===== src/rtl/bouncing_box_gen_if.sv =====
// Pixel-source bus: raw VGA counts, box controls and the registered pixel/tick outputs.
interface bouncing_box_gen_if;
  logic [15:0] h_count;
  logic [15:0] v_count;
  logic [11:0] sw;
  logic        pause;
  logic [3:0]  Red;
  logic [3:0]  Green;
  logic [3:0]  Blue;
  logic        frame_tick;

  // Timing/control side: drives counts and controls, observes pixels.
  modport master (
    output h_count, v_count, sw, pause,
    input  Red, Green, Blue, frame_tick
  );

  // Pixel generator side.
  modport slave (
    input  h_count, v_count, sw, pause,
    output Red, Green, Blue, frame_tick
  );
endinterface


===== src/rtl/bouncing_box_gen.sv =====
// bouncing_box_gen: draws a square that bounces around the 640x480 active area.
// Optional build macro BOUNCE_COLOR_EN: box colour inverts on every frame where an axis bounces.
module bouncing_box_gen #(
  parameter int unsigned H_ACT_START = 144,
  parameter int unsigned H_ACT_END   = 783,
  parameter int unsigned V_ACT_START = 35,
  parameter int unsigned V_ACT_END   = 514,
  parameter int unsigned BOX_SIZE    = 32,
  parameter int unsigned STEP        = 2,
  parameter logic [11:0] BG_RGB      = 12'h000
) (
  input logic               clk,
  input logic               rst_n,
  bouncing_box_gen_if.slave bus
);
  localparam int unsigned CW    = 16;
  localparam int unsigned AW    = 17;
  localparam int unsigned ACT_W = H_ACT_END - H_ACT_START + 1;
  localparam int unsigned ACT_H = V_ACT_END - V_ACT_START + 1;
  localparam int unsigned X_MAX = ACT_W - BOX_SIZE;
  localparam int unsigned Y_MAX = ACT_H - BOX_SIZE;
  localparam logic signed [AW-1:0] STEP_S  = AW'(STEP);
  localparam logic signed [AW-1:0] X_MAX_S = AW'(X_MAX);
  localparam logic signed [AW-1:0] Y_MAX_S = AW'(Y_MAX);

  typedef enum logic [1:0] {
    ST_WAIT = 2'd0,
    ST_RUN  = 2'd1,
    ST_HOLD = 2'd2
  } state_t;

  state_t               state_q;
  state_t               state_nxt_c;
  logic                 frame_start_c;
  logic                 move_c;
  logic [CW-1:0]        box_x_q;
  logic [CW-1:0]        box_y_q;
  logic                 dir_x_neg_q;
  logic                 dir_y_neg_q;
  logic [CW-1:0]        box_x_nxt_c;
  logic [CW-1:0]        box_y_nxt_c;
  logic                 dir_x_neg_nxt_c;
  logic                 dir_y_neg_nxt_c;
  logic                 bounce_x_c;
  logic                 bounce_y_c;
  logic signed [AW-1:0] nx_c;
  logic signed [AW-1:0] ny_c;
  logic [AW-1:0]        px_c;
  logic [AW-1:0]        py_c;
  logic                 in_act_c;
  logic                 in_box_c;
  logic [11:0]          box_rgb_c;
  logic [11:0]          rgb_nxt_c;

  assign frame_start_c = (bus.h_count == '0) && (bus.v_count == '0);

  // FSM state register.
  always_ff @(posedge clk or negedge rst_n) begin
    if (!rst_n) state_q <= ST_WAIT;
    else        state_q <= state_nxt_c;
  end

  // FSM next state; pause only matters on the frame-start cycle.
  always_comb begin
    state_nxt_c = state_q;
    case (state_q)
      ST_WAIT: if (frame_start_c)              state_nxt_c = ST_RUN;
      ST_RUN:  if (frame_start_c && bus.pause)  state_nxt_c = ST_HOLD;
      ST_HOLD: if (frame_start_c && !bus.pause) state_nxt_c = ST_RUN;
      default:                                  state_nxt_c = ST_WAIT;
    endcase
  end

  // FSM outputs: a move happens only on a running, unpaused frame start.
  always_comb begin
    move_c = 1'b0;
    if ((state_q == ST_RUN) && frame_start_c && !bus.pause) move_c = 1'b1;
  end

  // X axis step with clamp-and-reflect at both edges.
  always_comb begin
    nx_c            = dir_x_neg_q ? ($signed({1'b0, box_x_q}) - STEP_S)
                                  : ($signed({1'b0, box_x_q}) + STEP_S);
    box_x_nxt_c     = nx_c[CW-1:0];
    dir_x_neg_nxt_c = dir_x_neg_q;
    bounce_x_c      = 1'b0;
    if (nx_c > X_MAX_S) begin
      box_x_nxt_c     = CW'(X_MAX);
      dir_x_neg_nxt_c = 1'b1;
      bounce_x_c      = 1'b1;
    end else if (nx_c[AW-1]) begin
      box_x_nxt_c     = '0;
      dir_x_neg_nxt_c = 1'b0;
      bounce_x_c      = 1'b1;
    end
  end

  // Y axis step, independent of X.
  always_comb begin
    ny_c            = dir_y_neg_q ? ($signed({1'b0, box_y_q}) - STEP_S)
                                  : ($signed({1'b0, box_y_q}) + STEP_S);
    box_y_nxt_c     = ny_c[CW-1:0];
    dir_y_neg_nxt_c = dir_y_neg_q;
    bounce_y_c      = 1'b0;
    if (ny_c > Y_MAX_S) begin
      box_y_nxt_c     = CW'(Y_MAX);
      dir_y_neg_nxt_c = 1'b1;
      bounce_y_c      = 1'b1;
    end else if (ny_c[AW-1]) begin
      box_y_nxt_c     = '0;
      dir_y_neg_nxt_c = 1'b0;
      bounce_y_c      = 1'b1;
    end
  end

  // Box position and direction registers.
  always_ff @(posedge clk or negedge rst_n) begin
    if (!rst_n) begin
      box_x_q     <= '0;
      box_y_q     <= '0;
      dir_x_neg_q <= 1'b0;
      dir_y_neg_q <= 1'b0;
    end else if (move_c) begin
      box_x_q     <= box_x_nxt_c;
      box_y_q     <= box_y_nxt_c;
      dir_x_neg_q <= dir_x_neg_nxt_c;
      dir_y_neg_q <= dir_y_neg_nxt_c;
    end
  end

`ifdef BOUNCE_COLOR_EN
  logic inv_q;

  // Invert flag flips once per bouncing frame, even on a corner hit.
  always_ff @(posedge clk or negedge rst_n) begin
    if (!rst_n)                                  inv_q <= 1'b0;
    else if (move_c && (bounce_x_c || bounce_y_c)) inv_q <= ~inv_q;
  end

  assign box_rgb_c = inv_q ? ~bus.sw : bus.sw;
`else
  assign box_rgb_c = bus.sw;
`endif

  // Pixel decision from the current counts and the pre-update box position.
  always_comb begin
    px_c      = AW'(bus.h_count) - AW'(H_ACT_START);
    py_c      = AW'(bus.v_count) - AW'(V_ACT_START);
    in_act_c  = (bus.h_count >= CW'(H_ACT_START)) && (bus.h_count <= CW'(H_ACT_END)) &&
                (bus.v_count >= CW'(V_ACT_START)) && (bus.v_count <= CW'(V_ACT_END));
    in_box_c  = (px_c >= AW'(box_x_q)) && (px_c < (AW'(box_x_q) + AW'(BOX_SIZE))) &&
                (py_c >= AW'(box_y_q)) && (py_c < (AW'(box_y_q) + AW'(BOX_SIZE)));
    rgb_nxt_c = '0;
    if (in_act_c) rgb_nxt_c = in_box_c ? box_rgb_c : BG_RGB;
  end

  // Registered pixel and frame tick outputs.
  always_ff @(posedge clk or negedge rst_n) begin
    if (!rst_n) begin
      bus.Red        <= '0;
      bus.Green      <= '0;
      bus.Blue       <= '0;
      bus.frame_tick <= 1'b0;
    end else begin
      bus.Red        <= rgb_nxt_c[3:0];
      bus.Green      <= rgb_nxt_c[7:4];
      bus.Blue       <= rgb_nxt_c[11:8];
      bus.frame_tick <= move_c;
    end
  end

endmodule


===== src/flat_wrapper.sv =====
// flat-port wrapper written by rule: the top's interface ports become plain ports
module bouncing_box_gen_flat 
#(
  parameter int unsigned H_ACT_START = 144,
  parameter int unsigned H_ACT_END   = 783,
  parameter int unsigned V_ACT_START = 35,
  parameter int unsigned V_ACT_END   = 514,
  parameter int unsigned BOX_SIZE    = 32,
  parameter int unsigned STEP        = 2,
  parameter logic [11:0] BG_RGB      = 12'h000
)
  (clk, rst_n, bus_h_count, bus_v_count, bus_sw, bus_pause, bus_Red, bus_Green, bus_Blue, bus_frame_tick);
  bouncing_box_gen_if bus_i ();
  input logic clk;
  input logic rst_n;
  input wire logic [$bits(bus_i.h_count)-1:0] bus_h_count;
  input wire logic [$bits(bus_i.v_count)-1:0] bus_v_count;
  input wire logic [$bits(bus_i.sw)-1:0] bus_sw;
  input wire logic [$bits(bus_i.pause)-1:0] bus_pause;
  output wire logic [$bits(bus_i.Red)-1:0] bus_Red;
  output wire logic [$bits(bus_i.Green)-1:0] bus_Green;
  output wire logic [$bits(bus_i.Blue)-1:0] bus_Blue;
  output wire logic [$bits(bus_i.frame_tick)-1:0] bus_frame_tick;
  assign bus_i.h_count = bus_h_count;
  assign bus_i.v_count = bus_v_count;
  assign bus_i.sw = bus_sw;
  assign bus_i.pause = bus_pause;
  assign bus_Red = bus_i.Red;
  assign bus_Green = bus_i.Green;
  assign bus_Blue = bus_i.Blue;
  assign bus_frame_tick = bus_i.frame_tick;
  bouncing_box_gen #(.H_ACT_START(H_ACT_START), .H_ACT_END(H_ACT_END), .V_ACT_START(V_ACT_START), .V_ACT_END(V_ACT_END), .BOX_SIZE(BOX_SIZE), .STEP(STEP), .BG_RGB(BG_RGB)) u_core (.clk(clk), .rst_n(rst_n), .bus(bus_i));
endmodule

===== config.mk =====
export PLATFORM = ihp-sg13g2
export DESIGN_NAME = bouncing_box_gen_flat
export DESIGN_NICKNAME = d
export VERILOG_FILES = /design/src/rtl/bouncing_box_gen_if.sv /design/src/rtl/bouncing_box_gen.sv /design/src/flat_wrapper.sv
export SDC_FILE = /design/constraint.sdc
export NUM_CORES = 1
export LEC_CHECK = 0
export CORE_UTILIZATION = 25
export CTS_BUF_LIST = sg13g2_buf_8 sg13g2_buf_16
export CTS_CLUSTER_DIAMETER = 80
export CTS_CLUSTER_SIZE = 4
export DETAILED_ROUTE_END_ITERATION = 7
export DONT_BUFFER_PORTS = 1
export HOLD_SLACK_MARGIN = 0.02
export PLACE_DENSITY = 0.35
export RECOVER_POWER = 100
export SLEW_MARGIN = 10
export SYNTH_ARGS = -nofsm -noshare
export SYNTH_HDL_FRONTEND = slang
export SYNTH_SLANG_ARGS = --single-unit

===== constraint.sdc =====
create_clock -name clk -period 1.9 [get_ports clk]
set_input_delay 0.19 -clock clk [delete_from_list [all_inputs] [get_ports clk]]
set_output_delay 0.19 -clock clk [all_outputs]
set_load 0.02 [all_outputs]

===== ihp-sg13g2_excerpts/config.mk =====
# From ihp-sg13g2/config.mk (excerpt)
# The design's config.mk overrides what is set with ?=.
export DONT_USE_CELLS += \
sg13g2_lgcp_1 \
sg13g2_sighold \
sg13g2_slgcp_1 \
sg13g2_dfrbp_2
export IO_PLACER_V ?= Metal2
export IO_PLACER_H ?= Metal3
export CORE_MARGIN ?= 17.5
export PLACE_DENSITY ?= 0.65
export MIN_ROUTING_LAYER    ?= Metal2
export MAX_ROUTING_LAYER    ?= Metal5

===== ihp-sg13g2_excerpts/tech.lef =====
# From ihp-sg13g2/lef/sg13g2_tech.lef (excerpt)
LAYER Metal1
  TYPE ROUTING ;
  DIRECTION HORIZONTAL ;
  PITCH 0.42 ;
  WIDTH 0.16 ;
END Metal1
LAYER Metal2
  TYPE ROUTING ;
  DIRECTION VERTICAL ;
  PITCH 0.48 ;
  WIDTH 0.20 ;
END Metal2
LAYER Metal3
  TYPE ROUTING ;
  DIRECTION HORIZONTAL ;
  PITCH 0.42 ;
  WIDTH 0.20 ;
END Metal3
LAYER Metal4
  TYPE ROUTING ;
  DIRECTION VERTICAL ;
  PITCH 0.48 ;
  WIDTH 0.20 ;
END Metal4
LAYER Metal5
  TYPE ROUTING ;
  DIRECTION HORIZONTAL ;
  PITCH 0.42 ;
  WIDTH 0.20 ;
END Metal5
# From ihp-sg13g2/lef/sg13g2_stdcell.lef (excerpt)
SITE CoreSite
  CLASS CORE ;
  SIZE 0.48 BY 3.78 ;
END CoreSite

===== ihp-sg13g2_excerpts/setRC.tcl =====
# From ihp-sg13g2/setRC.tcl (excerpt)
# kohm/um and pF/um, for estimates until the routed wires are extracted.
set_layer_rc -layer Metal2 -resistance 2.53519E-03 -capacitance 1.69121E-04
set_layer_rc -layer Metal3 -resistance 1.54329E-03 -capacitance 1.82832E-04
set_layer_rc -layer Metal4 -resistance 6.31424E-04 -capacitance 1.66454E-04
set_layer_rc -layer Metal5 -resistance 6.84051E-04 -capacitance 8.57431E-05
set_wire_rc -signal -resistance 2.07259E-03 -capacitance 1.73072E-04
set_wire_rc -clock -resistance 2.48603E-03 -capacitance 1.44812E-04

===== ihp-sg13g2_excerpts/cells.lib =====
/* Parts of the Liberty data used for synthesis and timing (excerpt, values as in the source).
   Cells: for some kinds of gate, the type with the most total area after synthesis of run 1. Some
   cells of the worst setup path after layout of run 1 are included. Delay tables are given for some
   arcs of that path. Of an arc's conditions, only those that set its delay on the path are kept.
   Everything else is left out. */
/* ihp-sg13g2/lib/sg13g2_stdcell_typ_1p20V_25C.lib */
library (sg13g2_stdcell_typ_1p20V_25C) {
  delay_model : table_lookup;
  capacitive_load_unit (1,pf);
  leakage_power_unit : "1pW";
  time_unit : "1ns";
  voltage_unit : "1V";
  nom_temperature : 25;
  nom_voltage : 1.2;
  operating_conditions (sg13g2_stdcell_typ_1p20V_25C) {
    process : 1;
    temperature : 25;
    voltage : 1.2;
  }
  lu_table_template (TIMING_DELAY_7x7ds1) {
    variable_1 : input_net_transition;
    variable_2 : total_output_net_capacitance;
  }
  cell (sg13g2_a21oi_1) {
    area : 9.072;
    cell_leakage_power : 114.477;
    pin (Y) {
      direction : "output";
      function : "!((A1*A2)+B1)";
    }
    pin (A1) {
      direction : "input";
      capacitance : 0.00301392;
    }
    pin (A2) {
      direction : "input";
      capacitance : 0.00304949;
    }
    pin (B1) {
      direction : "input";
      capacitance : 0.00287829;
    }
  }
  cell (sg13g2_a221oi_1) {
    area : 14.5152;
    pin (Y) {
      direction : "output";
      function : "!((A1*A2)+(B1*B2)+C1)";
      timing () {
        related_pin : "B2";
        timing_sense : negative_unate;
        timing_type : combinational;
        when : "(A1 * !A2 * B1 * !C1)";
        cell_rise (TIMING_DELAY_7x7ds1) {
          index_1 ("0.0186, 0.0966, 0.174, 0.3294, 0.6408, 1.263, 2.5074");
          index_2 ("0.001, 0.0234, 0.039, 0.0648, 0.108, 0.18, 0.3");
          values ( \
            "0.107336, 0.3069, 0.444153, 0.670791, 1.05023, 1.68157, 2.73412", \
            "0.136267, 0.33759, 0.475176, 0.70241, 1.08132, 1.71433, 2.76564", \
            "0.157489, 0.364341, 0.502094, 0.729024, 1.10886, 1.74051, 2.79396", \
            "0.190059, 0.415989, 0.55627, 0.784059, 1.16386, 1.79589, 2.8489", \
            "0.23475, 0.5061, 0.657984, 0.894278, 1.27707, 1.90975, 2.9628", \
            "0.292029, 0.639331, 0.81966, 1.08393, 1.48967, 2.13348, 3.18669", \
            "0.375875, 0.83052, 1.06028, 1.38107, 1.84952, 2.54799, 3.6347" \
          );
        }
      }
    }
    pin (A1) {
      direction : "input";
      capacitance : 0.00296655;
    }
    pin (A2) {
      direction : "input";
      capacitance : 0.00300247;
    }
    pin (B1) {
      direction : "input";
      capacitance : 0.00292453;
    }
    pin (B2) {
      direction : "input";
      capacitance : 0.00302059;
    }
    pin (C1) {
      direction : "input";
      capacitance : 0.0028559;
    }
  }
  cell (sg13g2_dfrbpq_1) {
    area : 48.9888;
    cell_leakage_power : 510.516;
    pin (Q) {
      direction : "output";
      function : "IQ";
    }
    pin (CLK) {
      direction : "input";
      capacitance : 0.00276968;
    }
    pin (D) {
      direction : "input";
      capacitance : 0.00141962;
    }
    pin (RESET_B) {
      direction : "input";
      capacitance : 0.00508666;
    }
    ff (IQ,IQN) {
      clear : "RESET_B'";
      clocked_on : "CLK";
      next_state : "D";
    }
  }
  cell (sg13g2_nand2_1) {
    area : 7.2576;
    cell_leakage_power : 81.2456;
    pin (Y) {
      direction : "output";
      function : "!(A*B)";
    }
    pin (A) {
      direction : "input";
      capacitance : 0.00288593;
    }
    pin (B) {
      direction : "input";
      capacitance : 0.00297812;
    }
  }
  cell (sg13g2_o21ai_1) {
    area : 9.072;
    cell_leakage_power : 126.64;
    pin (Y) {
      direction : "output";
      function : "!((A1+A2)*B1)";
      timing () {
        related_pin : "A1";
        timing_sense : negative_unate;
        timing_type : combinational;
        cell_rise (TIMING_DELAY_7x7ds1) {
          index_1 ("0.0186, 0.0966, 0.174, 0.3294, 0.6408, 1.263, 2.5074");
          index_2 ("0.001, 0.0234, 0.039, 0.0648, 0.108, 0.18, 0.3");
          values ( \
            "0.0668415, 0.223627, 0.330984, 0.508018, 0.804765, 1.29807, 2.12143", \
            "0.0953483, 0.256032, 0.363672, 0.540956, 0.837477, 1.33134, 2.15476", \
            "0.113884, 0.283765, 0.391799, 0.569293, 0.86581, 1.36012, 2.18272", \
            "0.14018, 0.334521, 0.447091, 0.626565, 0.923634, 1.41808, 2.24234", \
            "0.177062, 0.419033, 0.545726, 0.737104, 1.04045, 1.5361, 2.35958", \
            "0.230108, 0.545586, 0.69841, 0.92049, 1.25197, 1.76604, 2.59242", \
            "0.311662, 0.729801, 0.929623, 1.20332, 1.59581, 2.17108, 3.04503" \
          );
        }
      }
    }
    pin (A1) {
      direction : "input";
      capacitance : 0.00337155;
    }
    pin (A2) {
      direction : "input";
      capacitance : 0.0033406;
    }
    pin (B1) {
      direction : "input";
      capacitance : 0.00320963;
    }
  }
}

# [Yosys cells after proc, flatten, opt, wreduce, memory -nomap -nowiden]
# Cells that the tools add are included.
# W data, S select, Z words.
[classes] add_sub_neg=8 order_cmp=10 n_eq_ne=5 n_mux=17 n_reduce_logical=20
[ops] operator="$mux W16" n=4
[ops] operator="$add A16 B2 Y17 const B" n=2
[ops] operator="$add A16 B6 Y17 const B" n=2
[ops] operator="$ge A17 B16 Y1" n=2
[ops] operator="$lt A17 B17 Y1" n=2
[ops] operator="$mux W17" n=2
[ops] operator="$sub A16 B2 Y17 const B" n=2
[ops] operator="$le A16 B10 Y1 const B" n=2
[ops] operator="$logic_not A16 Y1" n=2
[ops] operator="$mux W12" n=2
[ops] operator="$gt A17 B10 Y1 const B" n=1
[ops] operator="$gt A17 B11 Y1 const B" n=1
[ops] operator="$sub A16 B6 Y17 const B" n=1
[ops] operator="$sub A16 B8 Y17 const B" n=1
[ops] operator="$ge A16 B6 Y1 const B" n=1
[ops] operator="$ge A16 B8 Y1 const B" n=1
[ops] operator="$logic_and A1 B1 Y1" n=11
[ops] operator="$mux W2" n=3
[ops] operator="$ne A2 B1 Y1 const B" n=3
[ops] operator="$pmux W2 S3" n=1
[ops] operator="$mux W1" n=5
[ops] operator="$reduce_and A2 Y1" n=2
[ops] operator="$reduce_bool A2 Y1" n=2
[ops] operator="$reduce_and A3 Y1" n=1
[ops] operator="4 further kinds" n=4
[word_totals] reg_bits=49 in_bits=47 out_inout_bits=13 word_cells=69

# [Longest topological paths before layout]
# Gate-level depths: netlist of run 1.
[logic_depth] ltp_word=7 mapped_depth=13 ltp_nobuf=9

# [Worst setup path before layout of run 1]
# OpenSTA, ideal clock, no wires.
[synth_path] path_type="input -> register" startpoint="input port bus_v_count[0]" endpoint="register u_core.bus.Blue[0] (netlist name)" setup_time_ns=0.126 arrival_ns=1.385 required_time_ns=1.774 slack_ns=0.389 path_stages=13 path_buffers=5 path_cell_list="buf_4 -> and2_1 -> buf_4 -> o21ai_1 -> buf_4 -> a22oi_1 -> buf_4 -> nor2_1 -> a21oi_1 -> nor3_1 -> nand4_1 -> buf_4 -> nor3_2"
[synth_via] elab_chain_len=6 elab_cells_between_ends=11 cone_classes="1 x add/sub; 4 x order compare; 2 x mux; 4 x reduce/logical"
[synth_lines] item="from (decl)" line_no="flat_wrapper.sv:17" rtl="input wire logic [$bits(bus_i.v_count)-1:0] bus_v_count;"
[synth_lines] item="$sub A16 B6 Y17" line_no="bouncing_box_gen.sv:148" rtl="py_c = AW'(bus.v_count) - AW'(V_ACT_START);"
[synth_lines] item="$ge A17 B16 Y1" line_no="bouncing_box_gen.sv:152" rtl="(py_c >= AW'(box_y_q)) && (py_c < (AW'(box_y_q) + AW'(BOX_SIZE)));"
[synth_lines] item="$logic_and A1 B1 Y1" line_no="bouncing_box_gen.sv:151" rtl="in_box_c = (px_c >= AW'(box_x_q)) && (px_c < (AW'(box_x_q) + AW'(BOX_SIZE))) &&"
[synth_lines] item="$logic_and A1 B1 Y1" line_no="bouncing_box_gen.sv:152"
[synth_lines] item="$mux W12" line_no="bouncing_box_gen.sv:154" rtl="if (in_act_c) rgb_nxt_c = in_box_c ? box_rgb_c : BG_RGB;"
[synth_lines] item="$mux W12 (*)" line_no="bouncing_box_gen.sv:154"
[synth_lines] item="via u_core.rgb_nxt_c[8]" line_no="bouncing_box_gen.sv:53" rtl="logic [11:0] rgb_nxt_c;"
# The timed path passes the listed nets; every way through them passes the cells marked *.
# A chain may end at the register's enable or synchronous reset.

# [Worst setup path in the final report of run 1]
[layout_path] startpoint="register u_core.box_x_q[2]" endpoint="register u_core.bus.Blue[0] (netlist name)"
[layout_via] elab_chain_len=7 elab_cells_between_ends=8 cone_classes="1 x add/sub; 2 x order compare; 2 x mux; 3 x reduce/logical"
[layout_lines] item="from (decl)" line_no="bouncing_box_gen.sv:36" rtl="logic [CW-1:0] box_x_q;"
[layout_lines] item="from (signal assigned)" line_no="bouncing_box_gen.sv:124" rtl="box_x_q <= box_x_nxt_c;"
[layout_lines] item="$add A16 B6 Y17" line_no="bouncing_box_gen.sv:151"
[layout_lines] item="$lt A17 B17 Y1" line_no="bouncing_box_gen.sv:151"
[layout_lines] item="$logic_and A1 B1 Y1 (*) (2 in series)" line_no="bouncing_box_gen.sv:151"
[layout_lines] item="$logic_and A1 B1 Y1 (*)" line_no="bouncing_box_gen.sv:152"
[layout_lines] item="$mux W12 (*) (2 in series)" line_no="bouncing_box_gen.sv:154"
[layout_lines] item="via u_core.rgb_nxt_c[8]" line_no="bouncing_box_gen.sv:53"
# Marks and branches as above.

# [The excerpt's cells in the synthesized netlist of run 1]
[synth_cell_usage] cell="dfrbpq_1" n=34 area_um2=1665.6
[synth_cell_usage] cell="o21ai_1" n=62 area_um2=562.5
[synth_cell_usage] cell="a21oi_1" n=36 area_um2=326.6
[synth_cell_usage] cell="nand2_1" n=43 area_um2=312.1
[synth_cell_usage] cell="a221oi_1" n=11 area_um2=159.7
[synth_cell_usage] cell="other types (30)" n=338 area_um2=3501.0
[synth_cell_usage] cell="total" n=524 area_um2=6527.5

# [Worst setup path after layout of run 1, arc by arc]
# With extracted wires. A load is pins plus wire; the timer also models wire resistance, so a delay can differ from the table's value at that load.
[layout_path_start] path_type="register -> register" launch_clock_arrival_ns=0.1697
[layout_path_arcs] cell="dfrbpq_1" pins="CLK -> Q" edge_in_out="rise -> fall" input_wire_delay_ns=0.0000 in_slew_ns=0.0288 fanout=7 output_load_pF=0.0327 cell_delay_ns=0.2345 out_arrival_ns=0.4042
[layout_path_arcs] cell="nand2b_1" pins="A_N -> Y" edge_in_out="fall -> fall" input_wire_delay_ns=0.0007 in_slew_ns=0.1057 fanout=1 output_load_pF=0.0038 cell_delay_ns=0.1092 out_arrival_ns=0.5140
[layout_path_arcs] cell="a221oi_1" pins="B2 -> Y" edge_in_out="fall -> rise" input_wire_delay_ns=0.0000 in_slew_ns=0.0386 fanout=4 output_load_pF=0.0224 cell_delay_ns=0.3053 out_arrival_ns=0.8193
[layout_path_arcs] cell="nor2_2" pins="B -> Y" edge_in_out="rise -> fall" input_wire_delay_ns=0.0004 in_slew_ns=0.3332 fanout=4 output_load_pF=0.0157 cell_delay_ns=0.1200 out_arrival_ns=0.9397
[layout_path_arcs] cell="o21ai_1" pins="A2 -> Y" edge_in_out="fall -> rise" input_wire_delay_ns=0.0001 in_slew_ns=0.0895 fanout=1 output_load_pF=0.0037 cell_delay_ns=0.1047 out_arrival_ns=1.0445
[layout_path_arcs] cell="nand3_1" pins="A -> Y" edge_in_out="rise -> fall" input_wire_delay_ns=0.0000 in_slew_ns=0.0811 fanout=1 output_load_pF=0.0085 cell_delay_ns=0.1131 out_arrival_ns=1.1576
[layout_path_arcs] cell="o21ai_1" pins="A1 -> Y" edge_in_out="fall -> rise" input_wire_delay_ns=0.0001 in_slew_ns=0.0982 fanout=1 output_load_pF=0.0072 cell_delay_ns=0.1404 out_arrival_ns=1.2981
[layout_path_arcs] cell="nand4_1" pins="D -> Y" edge_in_out="rise -> fall" input_wire_delay_ns=0.0001 in_slew_ns=0.1097 fanout=1 output_load_pF=0.0050 cell_delay_ns=0.1440 out_arrival_ns=1.4422
[layout_path_arcs] cell="buf_4" pins="A -> X" edge_in_out="fall -> fall" input_wire_delay_ns=0.0000 in_slew_ns=0.1010 fanout=5 output_load_pF=0.0406 cell_delay_ns=0.1282 out_arrival_ns=1.5705
[layout_path_arcs] cell="buf_4" pins="A -> X" edge_in_out="fall -> fall" input_wire_delay_ns=0.0019 in_slew_ns=0.0464 fanout=8 output_load_pF=0.0413 cell_delay_ns=0.1035 out_arrival_ns=1.6759
[layout_path_arcs] cell="nor3_1" pins="A -> Y" edge_in_out="fall -> rise" input_wire_delay_ns=0.0008 in_slew_ns=0.0455 fanout=1 output_load_pF=0.0037 cell_delay_ns=0.1093 out_arrival_ns=1.7859
[layout_capture] arrival_ns=1.7860 required_time_ns=1.9366 slack_ns=0.1506

==> results of run 1 <==
-- routing by layer --
layer,track usage,up-vias
Metal1,-,1879
Metal3,0.0921,46
Metal5,0,-
Metal4,0,2
Metal2,0.133,1701
-- state kept, by name, indices dropped and copies added (netlist names) --
register and cells:
u_core.bus.Red 4, u_core.box_y_q 8, u_core.dir_x_neg_q 1, u_core.box_x_q 9, u_core.dir_y_neg_q 1, u_core.bus.frame_tick 1, u_core.bus.Blue 4, u_core.bus.Green 4
u_core.state_q 2
-- area by class of cell --
| class | count | area [um2] | area share |
|---|---|---|---|
| timing repair buffer | 52 | 421 | 0.0642 |
| sequential | 34 | 1670 | 0.254 |
| multi-input combinational | 412 | 4100 | 0.625 |
| clock inverter | 6 | 32.7 | 0.00498 |
| clock buffer | 9 | 212 | 0.0324 |
| inverter | 24 | 131 | 0.0199 |
-- power breakdown --
part,total (uW),internal [uW],switching [uW]
Sequential,941,941,0.000300
Clock,583,357,225
Combinational,124,52.0,71.7
Total,1650,1350,296
-- Yosys cell counts (9+ instances only) --
cell type	count
buf_1	22
nor3_2	14
nand2_1	43
nor2b_1	19
a221oi_1	11
buf_2	12
nand2b_1	20
a22oi_1	20
dfrbpq_1	34
nor3_1	21
a21o_1	12
xnor2_1	11
or2_1	22
or3_1	9
a21oi_1	36
o21ai_1	62
nand3_1	16
nand4_1	9
buf_4	17
nor2_1	35
and2_1	12
inv_1	23
nor4_1	9
-- how the worst max path moves through the flow --
stage | from | end | slack (ps) | cells after the start
global placement | bus_v_count[3] | u_core.bus.Blue[0] | 80 | 9
global route | u_core.box_y_q[2] | u_core.box_y_q[2] | 20 | 9
finish | u_core.box_x_q[2] | u_core.bus.Blue[0] | 150 | 10
detailed placement | bus_v_count[3] | u_core.bus.Red[3] | 50 | 9
CTS | u_core.box_x_q[6] | u_core.box_x_q[8] | 110 | 9
floorplan | bus_v_count[0] | u_core.bus.Blue[0] | 390 | 13
-- metrics by stage --
step,area (um2),total power [uW],setup slack (ps),utilization
2_1_floorplan,6530,1080,389,-
3_3_place_gp,6340,1080,82.4,0.248
3_5_place_dp,6340,1070,48.4,0.248
4_1_cts,6590,1680,106,0.257
5_1_grt,6560,1720,17.5,0.256
6_report,6560,1650,151,0.256
-- kinds of logic after synthesis --
kind of cell / share of synthesized area
compound gates: 0.222
xor+xnor: 0.0311
buf+inv: 0.111
flops: 0.255
mux: 0.0139
simple gates: 0.367
-- worst max-delay path, cell delays in order (launching register included) --
cell      delay [ps]
dfrbpq_1         230
nand2b_1         110
a221oi_1         310
nor2_2           120
o21ai_1          100
nand3_1          110
o21ai_1          140
nand4_1          140
buf_4            130
buf_4            100
nor3_1           110
-- timing repair --
item,CTS,global route
endpoints found under the setup margin,0,6
setup buffers,0,3
gates resized for setup,0,1
hold buffers,0,0
==> results.md, run 1 <==
* Synth warn at 1
* Drc violations at 0
* Fin Hold WS at 106 ps
* Period utilization at 0.921
* Reg2Reg Setup Slack at 150 ps
* Die area at 0.0386 mm2
* Syn_nets at 571
* Pins over their fanout limit at 0
* Syn_area_per_cell at 12.5 um2
* WHS Endpoint: u_core.bus.Green[2]
* Filler cells at 1,831
* Core area at 0.0256 mm2
* Overflow after GRT at 0
* CTS tree: built
* Syn-to-layout area delta at 0.445%
* First-pass GRT wire length at 24,600 um
* Crit Path Category: register to register
* Ys flop type: dfrbpq_1
* RSZ-0062 raised after global routing: no
* Pwr Density at 251 mW/mm2
* Crit path DAT at 1790 ps
* Post-synthesis sequential area ratio at 0.255
* Total track usage at 0.0552
* Vias at 3,628
* Layout cell share with drive strength beyond 1 at 0.0559
* Highest-count cells in the layout ignoring fill and taps: o21ai_1 (62), buf_1 (45), nand2_1 (44)
* Post-Route WL at 15,800 um
* Metal3 wire length at 7130 um
* Clock latency on the worst-skew pair at 170 ps
* ANT cells at 0
* Worst vdd ir at 4.10 mV
* Hold Crit Depth at 2
* Largest net degree at the start of global routing at 35
* Clk buf depth at 2
* HP Start: bus_sw[6]
* Post-route ant nets at 0
* # nets final at 580
* Peak fanout along the critical path at 8
* Netlist Area Pre-Place at 0.00653 mm2
* Worst EP required at 1940 ps
* Measured slew at the worst slew-check pin at 333 ps
* Final non-filler cell total at 537
* Slew HR at 0.867
* Clock root buffer: buf_8
* Synth unique cells at 35
* Io pins at 60
* Max-capacitance violation count at 0
* Routability cong. at 0.466
* Register bit total from synthesis at 34
* Worst r2r src: u_core.box_x_q[2]
* Num CTS Buffers at 9
* Metal4 WL at 253 um
* Clock Skew at 4.60 ps
* H-tree depth at 3
* Max layer used: Metal5
* Antenna violations before repair at 0
* Avg WL per Cell at 29.5 um
* Initial drt markers at 186
* Via density per instance at 6.76
* Final Hold Fails at 0
* Port Buffers at 0
* Initial core utilization at 0.255
* Metal2 WL at 8440 um
* Setup TNS Final at 0 ps
* Placed insts at 519
* Worst Setup Start Kind: register
* Crit path time final at 1750 ps
* CP Capture Type: register
* Leak at 1.20 uW
* Status: finished clean
* Leading cell type in the layout, fill and taps excluded: o21ai_1
* Tap cells at 0
* Die Span Y at 197 um
* Vias in the first global route at 3,676
* Gate Count Post-Synth at 524
* Die X at 197 um
* Yosys top cell by area: dfrbpq_1
* DR pass1 iterations at 4
* Reg2reg end: u_core.bus.Blue[0]
* Hold crit path type: input pin to register
* CTS Sinks at 34
* Final Max Slew Viols at 0
* Post-synth top area share at 0.255
* Cells on worst reg2reg path at 10
* Synth area leaders: dfrbpq_1 (26%), o21ai_1 (8.6%), a21oi_1 (5.0%), nand2_1 (4.8%), nor2_1 (3.9%)
* Num rows at 42
* Fmax at 0.572 GHz
* Clk pin slew, worst setup/hold paths at 30 ps
* Final setup vio count at 0
* DP HPWL at 12,700 um
Power figures use the tool's default switching activity.
==> inputs of run 2 (changes only) <==
--- a/config.mk
+++ b/config.mk
@@ -11,6 +11,7 @@
 export CTS_CLUSTER_SIZE = 4
 export DETAILED_ROUTE_END_ITERATION = 7
 export DONT_BUFFER_PORTS = 1
+export GPL_TIMING_DRIVEN = 0
 export HOLD_SLACK_MARGIN = 0.02
 export PLACE_DENSITY = 0.35
 export RECOVER_POWER = 100
==> results.md, run 2 (synthesized netlist as in run 1, its figures left out) <==
* Initial core utilization at 0.255 (unchanged)
* Num rows at 42 (unchanged)
* Pwr Density at 235 mW/mm2 (-6.7%)
* Peak fanout along the critical path at 8 (unchanged)
* Post-Route WL at 16,700 um (+5.6%)
* Worst Setup Start Kind: input pin
* Metal3 wire length at 7200 um (+1.0%)
* Fmax at 0.567 GHz (-0.86%)
* Max reg flops at 9 (unchanged)
* ANT cells at 0 (unchanged)
* H-tree depth at 3 (unchanged)
* Total track usage at 0.0585 (+0.00332)
* Highest-count cells in the layout ignoring fill and taps: o21ai_1 (62), buf_1 (46), nand2_1 (43)
* Crit Path Category: input pin to register
* Port Buffers at 0 (unchanged)
* Measured slew at the worst slew-check pin at 320 ps (-13.7 ps)
* Tap cells at 0 (unchanged)
* Initial drt markers at 199 (+7.0%)
* Period utilization at 0.929 (+0.00799)
* Via density per instance at 6.58 (-2.6%)
* Clock root buffer: buf_8
* Syn-to-layout area delta at 10.7%
* Avg WL per Cell at 28.7 um (-2.7%)
* Clock Skew at 4.21 ps (-0.389 ps)
* Post-route ant nets at 0 (unchanged)
* Num CTS Buffers at 9 (unchanged)
* Leak at 1.17 uW (-3.0%)
* Vias in the first global route at 3,915 (+6.5%)
* Pins over their fanout limit at 0 (unchanged)
* Final Max Slew Viols at 0 (unchanged)
* Io pins at 60 (unchanged)
* Max-capacitance violation count at 0 (unchanged)
* Slew HR at 0.873 (+0.00546)
* RSZ-0062 raised after global routing: no
* CP Capture Type: register
* Fin Hold WS at 109 ps (+2.97 ps)
* Fin worst setup slack at 135 ps (-15.2 ps)
* Leading cell type in the layout, fill and taps excluded: o21ai_1
* Post-placement setup slack at -535 ps (-583 ps)
* Routability cong. at 0.470 (+0.90%)
* # nets final at 626 (+7.9%)
* Hold crit path type: input pin to register
* First-pass GRT wire length at 26,200 um (+6.4%)
* Final setup vio count at 0 (unchanged)
* DR pass1 iterations at 4 (unchanged)
* Antenna violations before repair at 0 (unchanged)
* Layout cell share with drive strength beyond 1 at 0.151 (+0.0951)
* Status: finished clean
* Clk buf depth at 2 (unchanged)
* Overflow after GRT at 0 (unchanged)
* CTS Hold Bufs at 0 (unchanged)
* Largest net degree at the start of global routing at 35 (unchanged)
* Worst r2r src: u_core.box_x_q[7]
* HP Start: bus_pause
* Crit path DAT at 1800 ps (about the same)
* Worst EP required at 1940 ps (about the same)
* Drc violations at 0 (unchanged)
* Clock latency on the worst-skew pair at 170 ps (about the same)
* Origin of the worst setup path: bus_v_count[2]
* CTS tree: built
* Die Span Y at 197 um (unchanged)
* Largest regs: u_core.box_x_q: 9 flops, u_core.box_y_q: 8 flops
* Final Hold Fails at 0 (unchanged)
* DP HPWL at 13,200 um (+4.3%)
* Metal4 WL at 261 um (+3.2%)
* Vias at 3,836 (+5.7%)
* CTS Sinks at 34 (unchanged)
* Core area at 0.0256 mm2 (unchanged)
* Biggest register: u_core.box_x_q
* Filler cells at 1,827 (-0.22%)
* Clk pin slew, worst setup/hold paths at 30 ps (about the same)
* Metal2 WL at 9250 um (+9.6%)
* Crit path time final at 1760 ps (+15.2 ps)
* Die X at 197 um (unchanged)
* Worst vdd ir at 1.68 mV (-59%)
* Die area at 0.0386 mm2 (unchanged)
## run 2: cell types whose count changed in the layout (fill, tap and decap cells not counted), moves of 2 or more
cell	previous run	this run
buf_4	3	25
dfrbpq_2	0	2
nor3_1	27	22
buf_8	10	15
inv_1	30	28
buf_2	3	21
nor3_2	8	13
dfrbpq_1	34	32
## run 2: what timing repair did
action,in CTS,in global routing
resized for setup,11,27
endpoints found under the setup margin,12,24
setup buffers,7,9
pin swaps,6,21
## run 2: path summary, 6_finish.rpt
path	end	slack, ps	cells after the start
setup / recovery	u_core.bus.Blue[0]	140	16
hold / removal	u_core.state_q[0]	110	1
setup reg to reg	u_core.bus.Blue[0]	150	14
hold reg to reg	u_core.state_q[0]	310	1
max in group asynchronous	u_core.box_x_q[9]	1750	0
min in group asynchronous	u_core.bus.Green[3]	120	0
## run 2: per-layer routing
layer   track usage  vias up  share of wire
Metal1            -     1976              -
Metal4     0.000573        2          0.016
Metal3       0.0927       62           0.43
Metal2        0.147     1796           0.55
Metal5            0        -        0.00054
## run 2: area by class of cell
cell class	instances	area, um2	area share
Multi-Input combinational cell	412	4150	0.574
Sequential cell	34	1670	0.231
Buffer	53	577	0.0798
Timing Repair Buffer	45	452	0.0625
Clock buffer	9	212	0.0294
Inverter	24	138	0.0191
Clock inverter	6	32.7	0.00452
## run 2: stage by stage
stage	power [uW]	cells	TNS (ps)	area, um2	util
after floorplan	1080	524	0	6530	-
after global placement	1110	524	-1370	6530	0.255
after detailed placement	1120	553	-6490	6740	0.263
after CTS	1710	574	0	7070	0.276
after global routing	1760	583	0	7230	0.282
final	1700	583	0	7230	0.282
## run 2: power breakdown
part	total, uW	internal [uW]	switching (uW)
clock network	568	357	210
logic	185	80.8	105
registers	942	942	0.000298
total	1700	1380	315
## run 2: worst max-delay path, cell delays in order
cell and delay [ps]:
buf_8 60, buf_2 100, or3_1 180, o21ai_1 110, buf_4 120, buf_4 110
a22oi_1 80, buf_4 120, nor2_1 70, a21oi_1 50, nor3_1 110, nand4_1 110
buf_4 120, buf_4 90, buf_8 90, nor3_2 90
